<file path="config.mk">
export PLATFORM = ihp-sg13g2
export DESIGN_NAME = io_countdown_timer_flat
export DESIGN_NICKNAME = d
export VERILOG_FILES = /design/src/rtl/io_countdown_timer_if.sv /design/src/rtl/io_countdown_timer.sv /design/src/flat_wrapper.sv
export SDC_FILE = /design/constraint.sdc
export NUM_CORES = 1
export LEC_CHECK = 0
export ABC_AREA = 1
export BUFFER_PORTS_ARGS = -buffer_cell sg13g2_buf_2
export CAP_MARGIN = 10
export CELL_PAD_IN_SITES_DETAIL_PLACEMENT = 2
export CELL_PAD_IN_SITES_GLOBAL_PLACEMENT = 2
export CORE_ASPECT_RATIO = 1.2
export CORE_UTILIZATION = 40
export CTS_CLUSTER_DIAMETER = 80
export DETAILED_ROUTE_END_ITERATION = 8
export PLACE_DENSITY = 0.87
export SLEW_MARGIN = 20
export SYNTH_ARGS = -nofsm -noshare
export SYNTH_HDL_FRONTEND = slang
export SYNTH_SLANG_ARGS = --single-unit
</file>
<file path="constraint.sdc">
create_clock -name clk -period 6.2 [get_ports clk]
set_input_delay 0.62 -clock clk [delete_from_list [all_inputs] [get_ports clk]]
set_output_delay 0.62 -clock clk [all_outputs]
set_load 0.02 [all_outputs]
</file>
<file path="src/rtl/io_countdown_timer_if.sv">
// io_bus_interface
//
// Purpose: memory-mapped peripheral bus between the processor's io_bus
// master port and its targets. Strobes are single-cycle; read data is
// returned by the target one cycle after read_en.
//
// Signals:
//   write_en    initiator -> target  1   write strobe
//   read_en     initiator -> target  1   read strobe
//   address     initiator -> target  32  byte address
//   write_data  initiator -> target  32  write data
//   read_data   target -> initiator  32  read data, valid the cycle after read_en
interface io_bus_interface;
    logic        write_en;
    logic        read_en;
    logic [31:0] address;
    logic [31:0] write_data;
    logic [31:0] read_data;

    modport initiator (
        output write_en,
        output read_en,
        output address,
        output write_data,
        input  read_data
    );

    modport target (
        input  write_en,
        input  read_en,
        input  address,
        input  write_data,
        output read_data
    );
endinterface

</file>
<file path="src/rtl/io_countdown_timer.sv">
// io_countdown_timer
//
// Purpose: programmable countdown timer peripheral on the io_bus. A 32-bit
// prescaler divides the clock into ticks; each tick decrements COUNT. When a
// tick lands on COUNT==1 the timer expires: STATUS.expired is set and COUNT
// either reloads from RELOAD (auto_reload) or goes idle at 0. The level
// interrupt is expired & irq_en.
//
// Register map (byte offsets from BASE_ADDRESS, full-address match):
//   +0x00 COUNT     R/W
//   +0x04 RELOAD    R/W
//   +0x08 CONTROL   R/W  [0]=enable [1]=auto_reload [2]=irq_en, others read 0
//   +0x0C STATUS    [0]=expired, read returns it, write 1 clears it
//   +0x10 PRESCALE  R/W
// Any other address reads 0 and ignores writes.
//
// Ports:
//   clk              in   clock
//   reset            in   asynchronous, active-high reset
//   io_bus           io_bus_interface.target (write_en, read_en, address,
//                    write_data in; read_data out, registered, 1-cycle latency)
//   timer_interrupt  out  level interrupt, expired & irq_en
module io_countdown_timer #(
    parameter logic [31:0] BASE_ADDRESS = 32'hffff_0100
) (
    input  logic            clk,
    input  logic            reset,
    io_bus_interface.target io_bus,
    output logic            timer_interrupt
);

    localparam logic [31:0] ADDR_COUNT    = BASE_ADDRESS + 32'h0000_0000;
    localparam logic [31:0] ADDR_RELOAD   = BASE_ADDRESS + 32'h0000_0004;
    localparam logic [31:0] ADDR_CONTROL  = BASE_ADDRESS + 32'h0000_0008;
    localparam logic [31:0] ADDR_STATUS   = BASE_ADDRESS + 32'h0000_000C;
    localparam logic [31:0] ADDR_PRESCALE = BASE_ADDRESS + 32'h0000_0010;

    // ------------------------------------------------------------------
    // State
    // ------------------------------------------------------------------
    logic [31:0] count_q,     count_d;
    logic [31:0] reload_q,    reload_d;
    logic [31:0] prescale_q,  prescale_d;
    logic [31:0] psc_cnt_q,   psc_cnt_d;
    logic        enable_q,    enable_d;
    logic        auto_rld_q,  auto_rld_d;
    logic        irq_en_q,    irq_en_d;
    logic        expired_q,   expired_d;
    logic [31:0] read_data_q, read_data_d;

    // ------------------------------------------------------------------
    // Address decode
    // ------------------------------------------------------------------
    logic sel_count;
    logic sel_reload;
    logic sel_control;
    logic sel_status;
    logic sel_prescale;

    always_comb begin
        sel_count    = (io_bus.address == ADDR_COUNT);
        sel_reload   = (io_bus.address == ADDR_RELOAD);
        sel_control  = (io_bus.address == ADDR_CONTROL);
        sel_status   = (io_bus.address == ADDR_STATUS);
        sel_prescale = (io_bus.address == ADDR_PRESCALE);
    end

    logic wr_count;
    logic wr_reload;
    logic wr_control;
    logic wr_status;
    logic wr_prescale;

    always_comb begin
        wr_count    = io_bus.write_en && sel_count;
        wr_reload   = io_bus.write_en && sel_reload;
        wr_control  = io_bus.write_en && sel_control;
        wr_status   = io_bus.write_en && sel_status;
        wr_prescale = io_bus.write_en && sel_prescale;
    end

    // ------------------------------------------------------------------
    // Prescaler
    // ------------------------------------------------------------------
    // A tick is produced on the cycle the prescale counter reaches PRESCALE,
    // so PRESCALE=N yields one tick every N+1 enabled cycles.
    logic tick;

    always_comb begin
        tick = enable_q && (psc_cnt_q == prescale_q);
    end

    always_comb begin
        psc_cnt_d = psc_cnt_q;
        if (wr_control || wr_prescale) begin
            // Reconfiguring restarts the prescale period from a clean phase.
            psc_cnt_d = 32'd0;
        end else if (enable_q) begin
            psc_cnt_d = tick ? 32'd0 : psc_cnt_q + 32'd1;
        end
    end

    // ------------------------------------------------------------------
    // Counter and expiry
    // ------------------------------------------------------------------
    // A software COUNT write overrides whatever the tick would have done,
    // including suppressing an expiry that would otherwise fire this cycle.
    logic expire_evt;

    always_comb begin
        expire_evt = tick && (count_q == 32'd1) && !wr_count;
    end

    always_comb begin
        count_d = count_q;
        if (wr_count) begin
            count_d = io_bus.write_data;
        end else if (tick) begin
            if (count_q > 32'd1) begin
                count_d = count_q - 32'd1;
            end else if (count_q == 32'd1) begin
                count_d = auto_rld_q ? reload_q : 32'd0;
            end
        end
    end

    // Expiry has priority over the write-1-to-clear so an event is never lost.
    always_comb begin
        expired_d = expired_q;
        if (expire_evt) begin
            expired_d = 1'b1;
        end else if (wr_status && io_bus.write_data[0]) begin
            expired_d = 1'b0;
        end
    end

    // ------------------------------------------------------------------
    // Configuration registers
    // ------------------------------------------------------------------
    always_comb begin
        reload_d   = wr_reload   ? io_bus.write_data : reload_q;
        prescale_d = wr_prescale ? io_bus.write_data : prescale_q;
        enable_d   = enable_q;
        auto_rld_d = auto_rld_q;
        irq_en_d   = irq_en_q;
        if (wr_control) begin
            enable_d   = io_bus.write_data[0];
            auto_rld_d = io_bus.write_data[1];
            irq_en_d   = io_bus.write_data[2];
        end
    end

    // ------------------------------------------------------------------
    // Read-back
    // ------------------------------------------------------------------
    // The mux sees the current (pre-write) register values, so a read issued
    // together with a write to the same register returns the old contents.
    logic [31:0] rd_mux;

    always_comb begin
        rd_mux = 32'd0;
        if (sel_count) begin
            rd_mux = count_q;
        end else if (sel_reload) begin
            rd_mux = reload_q;
        end else if (sel_control) begin
            rd_mux = {29'd0, irq_en_q, auto_rld_q, enable_q};
        end else if (sel_status) begin
            rd_mux = {31'd0, expired_q};
        end else if (sel_prescale) begin
            rd_mux = prescale_q;
        end
    end

    // read_data only updates on a read strobe and otherwise holds.
    always_comb begin
        read_data_d = io_bus.read_en ? rd_mux : read_data_q;
    end

    // ------------------------------------------------------------------
    // Registers
    // ------------------------------------------------------------------
    always_ff @(posedge clk or posedge reset) begin
        if (reset) begin
            count_q     <= 32'd0;
            reload_q    <= 32'd0;
            prescale_q  <= 32'd0;
            psc_cnt_q   <= 32'd0;
            enable_q    <= 1'b0;
            auto_rld_q  <= 1'b0;
            irq_en_q    <= 1'b0;
            expired_q   <= 1'b0;
            read_data_q <= 32'd0;
        end else begin
            count_q     <= count_d;
            reload_q    <= reload_d;
            prescale_q  <= prescale_d;
            psc_cnt_q   <= psc_cnt_d;
            enable_q    <= enable_d;
            auto_rld_q  <= auto_rld_d;
            irq_en_q    <= irq_en_d;
            expired_q   <= expired_d;
            read_data_q <= read_data_d;
        end
    end

    // ------------------------------------------------------------------
    // Outputs
    // ------------------------------------------------------------------
    // Built only from flops, so the interrupt is glitch-free and has no
    // added latency beyond the expiry register itself.
    assign timer_interrupt  = expired_q & irq_en_q;
    assign io_bus.read_data = read_data_q;

endmodule

</file>
<file path="src/flat_wrapper.sv">
// flat-port wrapper written by rule: the top's interface ports become plain ports
module io_countdown_timer_flat 
#(
    parameter logic [31:0] BASE_ADDRESS = 32'hffff_0100
)
  (clk, reset, timer_interrupt, io_bus_write_en, io_bus_read_en, io_bus_address, io_bus_write_data, io_bus_read_data);
  io_bus_interface io_bus_i ();
  input  logic clk;
  input  logic reset;
  output logic timer_interrupt;
  input wire logic [$bits(io_bus_i.write_en)-1:0] io_bus_write_en;
  input wire logic [$bits(io_bus_i.read_en)-1:0] io_bus_read_en;
  input wire logic [$bits(io_bus_i.address)-1:0] io_bus_address;
  input wire logic [$bits(io_bus_i.write_data)-1:0] io_bus_write_data;
  output wire logic [$bits(io_bus_i.read_data)-1:0] io_bus_read_data;
  assign io_bus_i.write_en = io_bus_write_en;
  assign io_bus_i.read_en = io_bus_read_en;
  assign io_bus_i.address = io_bus_address;
  assign io_bus_i.write_data = io_bus_write_data;
  assign io_bus_read_data = io_bus_i.read_data;
  io_countdown_timer #(.BASE_ADDRESS(BASE_ADDRESS)) u_core (.clk(clk), .reset(reset), .io_bus(io_bus_i), .timer_interrupt(timer_interrupt));
endmodule
</file>
==> summary.txt, run 1 <==
Synthesis
  • Top cells by area, synth: sg13g2_dfrbpq_1 (47%), sg13g2_o21ai_1 (8.0%), sg13g2_nand2_1 (7.8%), sg13g2_inv_1 (5.8%), sg13g2_a21oi_1 (3.8%)
  • Warnings from Yosys: 1
  • Most frequent cells after synthesis: sg13g2_nand2_1 (185), sg13g2_inv_1 (184), sg13g2_dfrbpq_1 (164)
  • Sequential area share after synthesis: 46.9%
  • Main combinational cell family by area after synthesis: simple AND/OR/NAND/NOR gates
  • Fraction of synthesized cell area in xor and xnor cells: 1.27%
  • Flop and latch count out of synthesis: 164
  • Simple logic cell fraction of the synthesized area: 23.8%
  • Combined area of all synthesized cells: 0.0171 mm^2
  • Post-synthesis average cell area: 14.3 um^2
  • Most common cell in the netlist: sg13g2_nand2_1
  • Unique masters post-synth: 33
  • Mux contribution to synthesized area: 0%
  • Top FF cell, synth: sg13g2_dfrbpq_1
  • Cell accounting for the most synthesized area: sg13g2_dfrbpq_1
  • Post-synthesis compound-gate area fraction: 17.7%
  • Synthesized netlist cell count: 1,202
  • Syn nets: 1,270
  • Post-synth top area share: 46.9%

Detailed routing
  • Metal3 Routed Length: 19.7 mm
  • DRC violations left: 0
  • Number of vias after detailed routing: 9,525
  • Post-Route WL: 50.5 mm
  • Via count normalized by instance count: 6.85
  • Initial DRC count: 689
  • Post-route antenna net violation count: 0
  • Metal4 wirelength from detailed routing: 2.54 mm
  • Top routing layer in use: Metal5
  • Routed Metal2 length: 28.2 mm
  • Wirelength per Cell: 36.3 um
  • Drt pass-1 iters: 5

Timing
  • Final period demand of the worst path: 3.17 ns
  • Share of the clock period used by the worst path after layout: 51.2%
  • Worst Tran Pin Value: 0.526 ns
  • Final setup margin: 3.03 ns
  • Final setup viols: 0
  • Number of max-fanout violations in the final report: 1
  • Worst Clk Skew: 0.00827 ns
  • F_max: 315 MHz
  • Final-report hold violation count: 0
  • Worst max-slew margin expressed relative to the limit: 79.0%
  • Total Negative Setup Slacks: 0 ns
  • Number of pins with negative max-slew slack in the final report: 0
  • Unrepaired setup endpoints after global routing: no

Global routing
  • First-pass GRT wire length: 76.4 mm
  • Vias in the first global route: 9,865
  • Pin count of the biggest net entering global routing: 17
  • Total congestion overflow: 0
  • GRT Overall Usage: 11.4%
  • Number of antenna violations at the first check in global routing: 0

Placed design
  • Hpwl dp: 38.8 mm
  • Count of input and output buffers: 100
  • Global placement routability congestion: 0.507
  • DP Worst Slack: 3.16 ns

Critical path
  • Peak fanout along the critical path: 8
  • Type of the worst setup path: register to register
  • CP endpoint kind: register
  • Arrival time worst endpoint: 3.43 ns
  • Kind of start point of the critical path: register
  • Crit path required time: 6.45 ns

CTS
  • TritonCTS Buffers: 49
  • Hold-fix buffers at CTS: 0
  • CTS root buffer: sg13g2_buf_8
  • TritonCTS sink count: 164
  • Source-to-sink clock delay at the later pin of the worst-skew pair: 0.38 ns
  • Clock tree from TritonCTS: done
  • H-tree Lvls: 5
  • PostCTS Resize Cnt: 0
  • Max Root-Sink Buffers: 3
  • Number of buffers added for setup after CTS: 0
  • Post-CTS clock slew at the launch and capture registers of the worst setup and hold paths: 0.03 ns

Flow run
  • Total of max-cap violations: 0

Power and ir drop
  • Leakage Power: 1470 nW
  • Clock power share: 43.1%
  • Switching Power: 0.000431 W
  • Switching part of the total power: 16.4%
  • Gate power share: 3.4%
  • Max VDD drop: 0.00253 V
  • Internal cell power: 0.00220 W
  • Sequential share of power: 53.5%
  • Power density over the cells: 135 mW/mm^2
  • Total Power Consumption: 0.00263 W

Die
  • Chip height: 262 um
  • Core box area: 0.0421 mm^2
  • Die boundary width: 224 um
  • Starting Density: 40.7%
  • Cell row count: 59
  • Area of the die: 0.0586 mm^2
  • Ports: 101
  • Number of tap cells added at floorplan: 0

Finish
  • Area overhead of the layout relative to synthesis: 14.2%
  • Net count, final: 1,456
  • Share of final-layout standard cells stronger than drive strength 1: 13.4%
  • Final-layout fill cell count: 2,842
  • Antenna fix cells: 0

Run status
  • Failing checks: max-fanout violations
  • Outcome: finished, violations left

Min path
  • Min-Delay Path Class: register to register
-- kinds of logic (layout without fill, tap and decap cells) --
logic type | count (synthesis) | in the layout
buffers and inverters | 250 | 438
xor gates and xnor gates | 15 | 15
AOI/OAI and AO/OA | 301 | 301
DFF | 164 | 164
and+or+nand+nor | 472 | 472
-- worst paths after layout --
kind	startpoint	depth (start not counted)	slack (ns)	to
hold reg to reg	u_core.io_bus.read_data[10]$_DFFE_PP0P_	2	0.29	u_core.io_bus.read_data[10]$_DFFE_PP0P_
hold / removal	u_core.io_bus.read_data[10]$_DFFE_PP0P_	2	0.29	u_core.io_bus.read_data[10]$_DFFE_PP0P_
max in group asynchronous	reset	7	4.30	u_core.prescale_q[12]$_DFFE_PP0P_
min in group asynchronous	reset	2	0.61	u_core.reload_q[26]$_DFFE_PP0P_
setup reg to reg	u_core.count_q[0]$_DFFE_PP0P_	27	3.03	u_core.count_q[17]$_DFFE_PP0P_
setup / recovery	u_core.count_q[0]$_DFFE_PP0P_	27	3.03	u_core.count_q[17]$_DFFE_PP0P_
-- per-stage QoR --
step	util (%)	instance area, um^2	instances	hold slack, ns
after floorplan	-	17100	1202	0.268
after global placement	42.9	18000	1337	0.280
after detailed placement	42.9	18000	1337	0.283
after CTS	46.5	19600	1390	0.293
after global routing	46.5	19600	1390	0.305
final	46.5	19600	1390	0.291
-- power by group through the flow --
stage | combinational, W | clock [W] | sequential (W)
2_1_floorplan | 0.0000311 | 0 | 0.00144
3_3_place_gp | 0.0000877 | 0 | 0.00142
3_5_place_dp | 0.0000899 | 0 | 0.00142
4_1_cts | 0.0000914 | 0.00113 | 0.00141
5_1_grt | 0.0000998 | 0.00118 | 0.00141
6_report | 0.0000901 | 0.00113 | 0.00141
-- worst max-delay path: stages, from the launching register on --
cell and delay (ns):
sg13g2_dfrbpq_1 0.23, sg13g2_nor2_2 0.08, sg13g2_nand2_2 0.08, sg13g2_nor2_2 0.07
sg13g2_nand2_2 0.10, sg13g2_nor2_2 0.10, sg13g2_nand2_2 0.08, sg13g2_nor2_2 0.08
sg13g2_nand2_2 0.08, sg13g2_nor2_2 0.10, sg13g2_nand2_2 0.08, sg13g2_nor2_2 0.10
sg13g2_nand2_2 0.09, sg13g2_nor2_2 0.11, sg13g2_inv_4 0.05, sg13g2_nor2_2 0.09
sg13g2_nand2_2 0.12, sg13g2_nor2_2 0.11, sg13g2_nand2_2 0.09, sg13g2_inv_4 0.05
sg13g2_nand3_1 0.13, sg13g2_nand2_2 0.10, sg13g2_buf_1 0.22, sg13g2_buf_1 0.19
sg13g2_buf_1 0.21, sg13g2_nand3_1 0.15, sg13g2_nand3_1 0.07, sg13g2_and2_1 0.10
-- state kept, by name, indices dropped and copies added, names as in the netlist --
register and flops:
u_core.reload_q 32, u_core.psc_cnt_q 32, u_core.count_q 32, u_core.enable_q 1, u_core.auto_rld_q 1, u_core.irq_en_q 1, u_core.prescale_q 32, u_core.io_bus.read_data 32
u_core.expired_q 1
-- final cells by class --
cell class | count | area, um^2 | share of cell area (%)
Sequential cell | 164 | 8030 | 41.1
Inverter | 189 | 1070 | 5.47
Timing Repair Buffer | 196 | 1600 | 8.20
Multi-Input combinational cell | 788 | 7330 | 37.5
Clock buffer | 49 | 1500 | 7.69
Clock inverter | 4 | 21.8 | 0.111
-- cells in the final DEF (no fill, tap or decap), types with 18 or more instances in the layout --
| master | count |
|---|---|
| sg13g2_buf_2 | 100 |
| sg13g2_nor2_1 | 66 |
| sg13g2_o21ai_1 | 151 |
| sg13g2_nor4_1 | 24 |
| sg13g2_nand2_1 | 185 |
| sg13g2_buf_8 | 33 |
| sg13g2_a22oi_1 | 32 |
| sg13g2_a21oi_1 | 71 |
| sg13g2_nand3_1 | 58 |
| sg13g2_a221oi_1 | 38 |
| sg13g2_dfrbpq_1 | 164 |
| sg13g2_nor3_1 | 20 |
| sg13g2_buf_1 | 96 |
| sg13g2_nor2b_1 | 18 |
| sg13g2_nand4_1 | 33 |
| sg13g2_inv_1 | 188 |
-- layer usage --
metal   track usage (%)  up-vias
Metal1                -     4581
Metal2             31.2     4635
Metal3             15.4      299
Metal4             1.04       10
Metal5                0        -
Note: power is estimated with default switching activity, not from simulation.
==> run 2: changes to the inputs <==
--- a/config.mk
+++ b/config.mk
@@ -11,10 +11,10 @@
 export CELL_PAD_IN_SITES_DETAIL_PLACEMENT = 2
 export CELL_PAD_IN_SITES_GLOBAL_PLACEMENT = 2
 export CORE_ASPECT_RATIO = 1.2
-export CORE_UTILIZATION = 40
+export CORE_UTILIZATION = 38
 export CTS_CLUSTER_DIAMETER = 80
 export DETAILED_ROUTE_END_ITERATION = 8
-export PLACE_DENSITY = 0.87
+export PLACE_DENSITY = 0.83
 export SLEW_MARGIN = 20
 export SYNTH_ARGS = -nofsm -noshare
 export SYNTH_HDL_FRONTEND = slang
==> constraint.sdc (replaced) <==
create_clock -name clk -period 3.2 [get_ports clk]
set_input_delay 0.32 -clock clk [delete_from_list [all_inputs] [get_ports clk]]
set_output_delay 0.32 -clock clk [all_outputs]
set_load 0.02 [all_outputs]
==> summary.txt, run 2 (synthesis results as in run 1) <==
Detailed routing
  • Drt pass-1 iters: 5
  • Via count normalized by instance count: 6.72
  • Number of vias after detailed routing: 9,400
  • Initial DRC count: 592
  • Wirelength per Cell: 35.7 um
  • DRC violations left: 0
  • Post-route antenna net violation count: 0
  • Post-Route WL: 50.0 mm

Global routing
  • First-pass GRT wire length: 75.5 mm
  • Total congestion overflow: 0
  • Number of antenna violations at the first check in global routing: 0
  • Vias in the first global route: 9,915
  • GRT Overall Usage: 10.8%
  • Pin count of the biggest net entering global routing: 17

Critical path
  • Crit path required time: 3.44 ns
  • Type of the worst setup path: register to register
  • Cell with the largest stage delay on the worst path: sg13g2_dfrbpq_1
  • Arrival time worst endpoint: 3.13 ns
  • CP endpoint kind: register
  • Critical Path Max Stage Delay: 0.23 ns
  • Kind of start point of the critical path: register
  • Peak fanout along the critical path: 8

Placed design
  • Count of input and output buffers: 100
  • Hpwl dp: 39.9 mm
  • Global placement routability congestion: 0.465
  • Dpl cell area: 0.0181 mm^2

CTS
  • H-tree Lvls: 5
  • CTS root buffer: sg13g2_buf_8
  • Post-CTS clock slew at the launch and capture registers of the worst setup and hold paths: 0.03 ns
  • Number of buffers added for setup after CTS: 0
  • Source-to-sink clock delay at the later pin of the worst-skew pair: 0.38 ns
  • TritonCTS Buffers: 49
  • Clock tree from TritonCTS: done
  • Max Root-Sink Buffers: 3
  • TritonCTS sink count: 164

Finish
  • Final-layout fill cell count: 3,025
  • Share of final-layout standard cells stronger than drive strength 1: 13.7%
  • Most common library cell in the layout ignoring fill and taps: sg13g2_inv_1
  • Net count, final: 1,465
  • Area overhead of the layout relative to synthesis: 14.6%
  • Final Cell Area: 0.0196 mm^2
  • Most frequent cells in the layout: sg13g2_inv_1 (187), sg13g2_nand2_1 (185), sg13g2_dfrbpq_1 (164), sg13g2_o21ai_1 (151), sg13g2_buf_2 (104)
  • FF+latch area: 0.00803 mm^2
  • Antenna fix cells: 0
  • Area of the multi-input gates: 0.00733 mm^2

Die
  • Chip height: 268 um
  • Ports: 101
  • Core box area: 0.0446 mm^2
  • Area of the die: 0.0613 mm^2
  • Number of tap cells added at floorplan: 0
  • Starting Density: 38.4%
  • Cell row count: 61
  • Die boundary width: 229 um

Timing
  • Worst Tran Pin Value: 0.616 ns
  • Number of pins with negative max-slew slack in the final report: 0
  • Worst Clk Skew: 0.00983 ns
  • F_max: 346 MHz
  • Unrepaired setup endpoints after global routing: no
  • Total Negative Setup Slacks: 0 ns
  • Share of the clock period used by the worst path after layout: 90.4%
  • Final setup viols: 0
  • Final-report hold violation count: 0
  • Final period demand of the worst path: 2.89 ns
  • Post-Route Hold Slack: 0.159 ns
  • Number of max-fanout violations in the final report: 1
  • Worst max-slew margin expressed relative to the limit: 75.4%

Flow run
  • Total of max-cap violations: 0

Run status
  • Failing checks: max-fanout violations
  • Outcome: finished, violations left

Min path
  • Min-Delay Path Class: input port to register

Power and ir drop
  • Power density over the cells: 261 mW/mm^2
  • Leakage Power: 1620 nW
  • Max VDD drop: 0.00540 V
-- run 2: repair_timing --
| item | 4_1_cts | 5_1_grt |
|---|---|---|
| setup endpoints to repair | 0 | 5 |
| resized for setup | 0 | 2 |
| hold buffers | 0 | 0 |
-- run 2: area by class of cell --
type                    count  area share (%)
repair buffers            205            8.54
clock buffers              49            7.66
multi-input cells         788            37.3
clock inverters             4           0.111
inverters                 189            5.46
flip-flops and latches    164            40.9
-- run 2: power by group --
part           total [W]  switching [W]  internal, W
logic           0.000176       0.000118    0.0000577
clock network    0.00221       0.000724      0.00149
registers        0.00273     0.00000781      0.00272
total            0.00512       0.000849      0.00427
-- run 2: final timing paths --
path                                                              start                                 endpoint  slack, ns  cells after the start
worst max-delay path                      u_core.count_q[0]$_DFFE_PP0P_           u_core.count_q[22]$_DFFE_PP0P_       0.31                     26
worst min-delay path                              io_bus_write_data[18]           u_core.count_q[18]$_DFFE_PP0P_       0.16                      3
worst max register to register            u_core.count_q[0]$_DFFE_PP0P_           u_core.count_q[22]$_DFFE_PP0P_       0.31                     26
worst min register to register  u_core.io_bus.read_data[22]$_DFFE_PP0P_  u_core.io_bus.read_data[22]$_DFFE_PP0P_       0.29                      2
max in group asynchronous                                         reset   u_core.io_bus.read_data[6]$_DFFE_PP0P_       1.97                      6
min in group asynchronous                                         reset   u_core.io_bus.read_data[0]$_DFFE_PP0P_       0.25                      2
-- run 2: metrics by stage --
step                worst slack (ns)  utilization, %  total power [W]  instances
finish                         0.307            44.0          0.00512       1399
CTS                            0.307            44.0          0.00513       1399
detailed placement             0.306            40.6          0.00293       1346
global placement               0.482            40.6          0.00293       1346
global route                 0.00462            44.0          0.00524       1399
floorplan                      0.974               -          0.00284       1202
-- run 2: critical path: cells and delay by family, from the launching register on --
family | cells | cell delay [ns]
and+or+nand+nor | 21 | 1.98
DFF | 1 | 0.23
AOI/OAI and AO/OA | 1 | 0.10
buffers and inverters | 4 | 0.44
-- run 2: layer usage --
metal / share of wire, % / wire length [um] / global-route usage [%]
Metal4: 4.3 / 2150 / 0.445
Metal2: 57 / 28500 / 29.1
Metal3: 39 / 19300 / 15.0
Metal5: 0.076 / 38 / 0
==> run 3: changes to the inputs <==
--- a/config.mk
+++ b/config.mk
@@ -11,6 +11,7 @@
 export CELL_PAD_IN_SITES_DETAIL_PLACEMENT = 2
 export CELL_PAD_IN_SITES_GLOBAL_PLACEMENT = 2
 export CORE_ASPECT_RATIO = 1.2
+export CORE_MARGIN = 25
 export CORE_UTILIZATION = 38
 export CTS_CLUSTER_DIAMETER = 80
 export DETAILED_ROUTE_END_ITERATION = 8
==> constraint.sdc (replaced) <==
create_clock -name clk -period 3.2 [get_ports clk]
set_input_delay 0.16 -clock clk [delete_from_list [all_inputs] [get_ports clk]]
set_output_delay 0.16 -clock clk [all_outputs]
set_load 0.02 [all_outputs]
==> summary.txt, run 3 (synthesis results as in run 1) <==
Run status
  • Outcome: finished, violations left
  • Failing checks: max-fanout violations

Global routing
  • Vias in the first global route: 9,799
  • Pin count of the biggest net entering global routing: 17
  • First-pass GRT wire length: 75.3 mm
  • Number of antenna violations at the first check in global routing: 0
  • Total congestion overflow: 0
  • GRT Overall Usage: 9.69%

Critical path
  • Crit path required time: 3.45 ns
  • Kind of start point of the critical path: register
  • Critical Path Max Stage Delay: 0.24 ns
  • CP endpoint kind: register
  • Type of the worst setup path: register to register
  • Register-to-register setup slack: 0.28 ns
  • Arrival time worst endpoint: 3.17 ns
  • Cell with the largest stage delay on the worst path: sg13g2_dfrbpq_1
  • Peak fanout along the critical path: 8

CTS
  • Post-CTS clock slew at the launch and capture registers of the worst setup and hold paths: 0.03 ns
  • Max Root-Sink Buffers: 3
  • H-tree Lvls: 5
  • TritonCTS Buffers: 49
  • Source-to-sink clock delay at the later pin of the worst-skew pair: 0.38 ns
  • CTS root buffer: sg13g2_buf_8
  • Number of buffers added for setup after CTS: 0
  • Clock tree from TritonCTS: done
  • TritonCTS sink count: 164

Timing
  • Number of max-fanout violations in the final report: 1
  • Unrepaired setup endpoints after global routing: no
  • Final setup viols: 0
  • F_max: 342 MHz
  • Worst Tran Pin Value: 0.564 ns
  • Number of pins with negative max-slew slack in the final report: 0
  • Worst max-slew margin expressed relative to the limit: 77.5%
  • Final-report hold violation count: 0
  • Worst Clk Skew: 0.00930 ns
  • Final period demand of the worst path: 2.92 ns
  • Final setup margin: 0.280 ns
  • Total Negative Setup Slacks: 0 ns
  • Share of the clock period used by the worst path after layout: 91.3%

Detailed routing
  • DRC violations left: 0
  • Drt pass-1 iters: 4
  • Routed Metal2 length: 28.5 mm
  • Wirelength per Cell: 35.5 um
  • Metal3 Routed Length: 19.4 mm
  • Post-route antenna net violation count: 0
  • Initial DRC count: 598
  • Number of vias after detailed routing: 9,403
  • Metal4 wirelength from detailed routing: 2.32 mm
  • Via count normalized by instance count: 6.65
  • Post-Route WL: 50.2 mm

Finish
  • Final-layout fill cell count: 2,966
  • Antenna fix cells: 0
  • Net count, final: 1,481
  • Most frequent cells in the layout: sg13g2_inv_1 (188), sg13g2_nand2_1 (185), sg13g2_dfrbpq_1 (164), sg13g2_o21ai_1 (151), sg13g2_buf_1 (102)
  • Utilization of the core after routing: 44.8%
  • Most common library cell in the layout ignoring fill and taps: sg13g2_inv_1
  • Share of final-layout standard cells stronger than drive strength 1: 13.1%
  • Area overhead of the layout relative to synthesis: 16.2%

Min path
  • Min-Delay Path Class: input port to register

Die
  • Ports: 101
  • Die boundary width: 244 um
  • Chip height: 283 um
  • Area of the die: 0.0689 mm^2
  • Number of tap cells added at floorplan: 0
  • Cell row count: 61
  • Starting Density: 38.5%
  • Core box area: 0.0445 mm^2

Placed design
  • DP Worst Slack: 0.349 ns
  • Count of input and output buffers: 100
  • Hpwl dp: 39.8 mm
  • Global placement routability congestion: 0.505

Power and ir drop
  • Max VDD drop: 0.0109 V
  • Leakage Power: 1610 nW
  • Power density over the cells: 258 mW/mm^2

Flow run
  • Total of max-cap violations: 0
-- run 3: cell count changes in the layout (fill, tap and decap cells not counted), sizes merged --
cell | previous run | this run
buf | 254 | 251
dlygate4sd3 | 0 | 19
-- run 3: per-layer routing --
metal,up-vias,global-route usage [%],part of all wire (%)
Metal1,4634,-,-
Metal2,4511,26.0,57
Metal3,254,13.4,39
Metal4,4,0.523,4.6
Metal5,-,0,0.10
-- run 3: layout make-up --
cell class	count	area, um^2	share of cell area (%)
Clock buffer	49	1500	7.55
Clock inverter	4	21.8	0.109
Sequential cell	164	8030	40.3
Multi-Input combinational cell	788	7330	36.8
Inverter	189	1070	5.37
Timing Repair Buffer	221	1960	9.83
-- run 3: where the power goes --
| group | internal, W | total [W] | switching, W |
|---|---|---|---|
| clock network | 0.00149 | 0.00221 | 0.000721 |
| registers | 0.00272 | 0.00273 | 0.00000801 |
| logic | 0.0000697 | 0.000190 | 0.000120 |
-- run 3: final timing paths --
kind / end / cells after the start / from
min: u_core.reload_q[12]$_DFFE_PP0P_ / 3 / io_bus_write_data[12]
min reg2reg: u_core.io_bus.read_data[22]$_DFFE_PP0P_ / 2 / u_core.io_bus.read_data[22]$_DFFE_PP0P_
max reg2reg: u_core.count_q[13]$_DFFE_PP0P_ / 26 / u_core.count_q[0]$_DFFE_PP0P_
min in group asynchronous: u_core.enable_q$_DFFE_PP0P_ / 2 / reset
max in group asynchronous: u_core.reload_q[17]$_DFFE_PP0P_ / 6 / reset
max: u_core.count_q[13]$_DFFE_PP0P_ / 26 / u_core.count_q[0]$_DFFE_PP0P_
-- run 3: timing repair --
item | in CTS | in global routing
hold endpoints to repair | 42 | 0
hold buffers | 19 | 0
setup endpoints to repair | 0 | 0
resized for setup | 0 | 0
-- run 3: metrics by stage --
step / instances / power, W / hold slack, ns / area [um^2]
after floorplan: 1202 / 0.00285 / 0.268 / 17100
after global placement: 1343 / 0.00293 / 0.280 / 18100
after detailed placement: 1343 / 0.00293 / 0.282 / 18100
after CTS: 1415 / 0.00514 / 0.00408 / 19900
after global routing: 1415 / 0.00525 / 0.0123 / 19900
final: 1415 / 0.00513 / 0.0263 / 19900
-- run 3: critical path: cells and delay by family, from the launching register on --
family / cells / cell delay [ns]
AOI/OAI and AO/OA: 1 / 0.08
buffers and inverters: 4 / 0.49
DFF: 1 / 0.24
and+or+nand+nor: 21 / 1.96
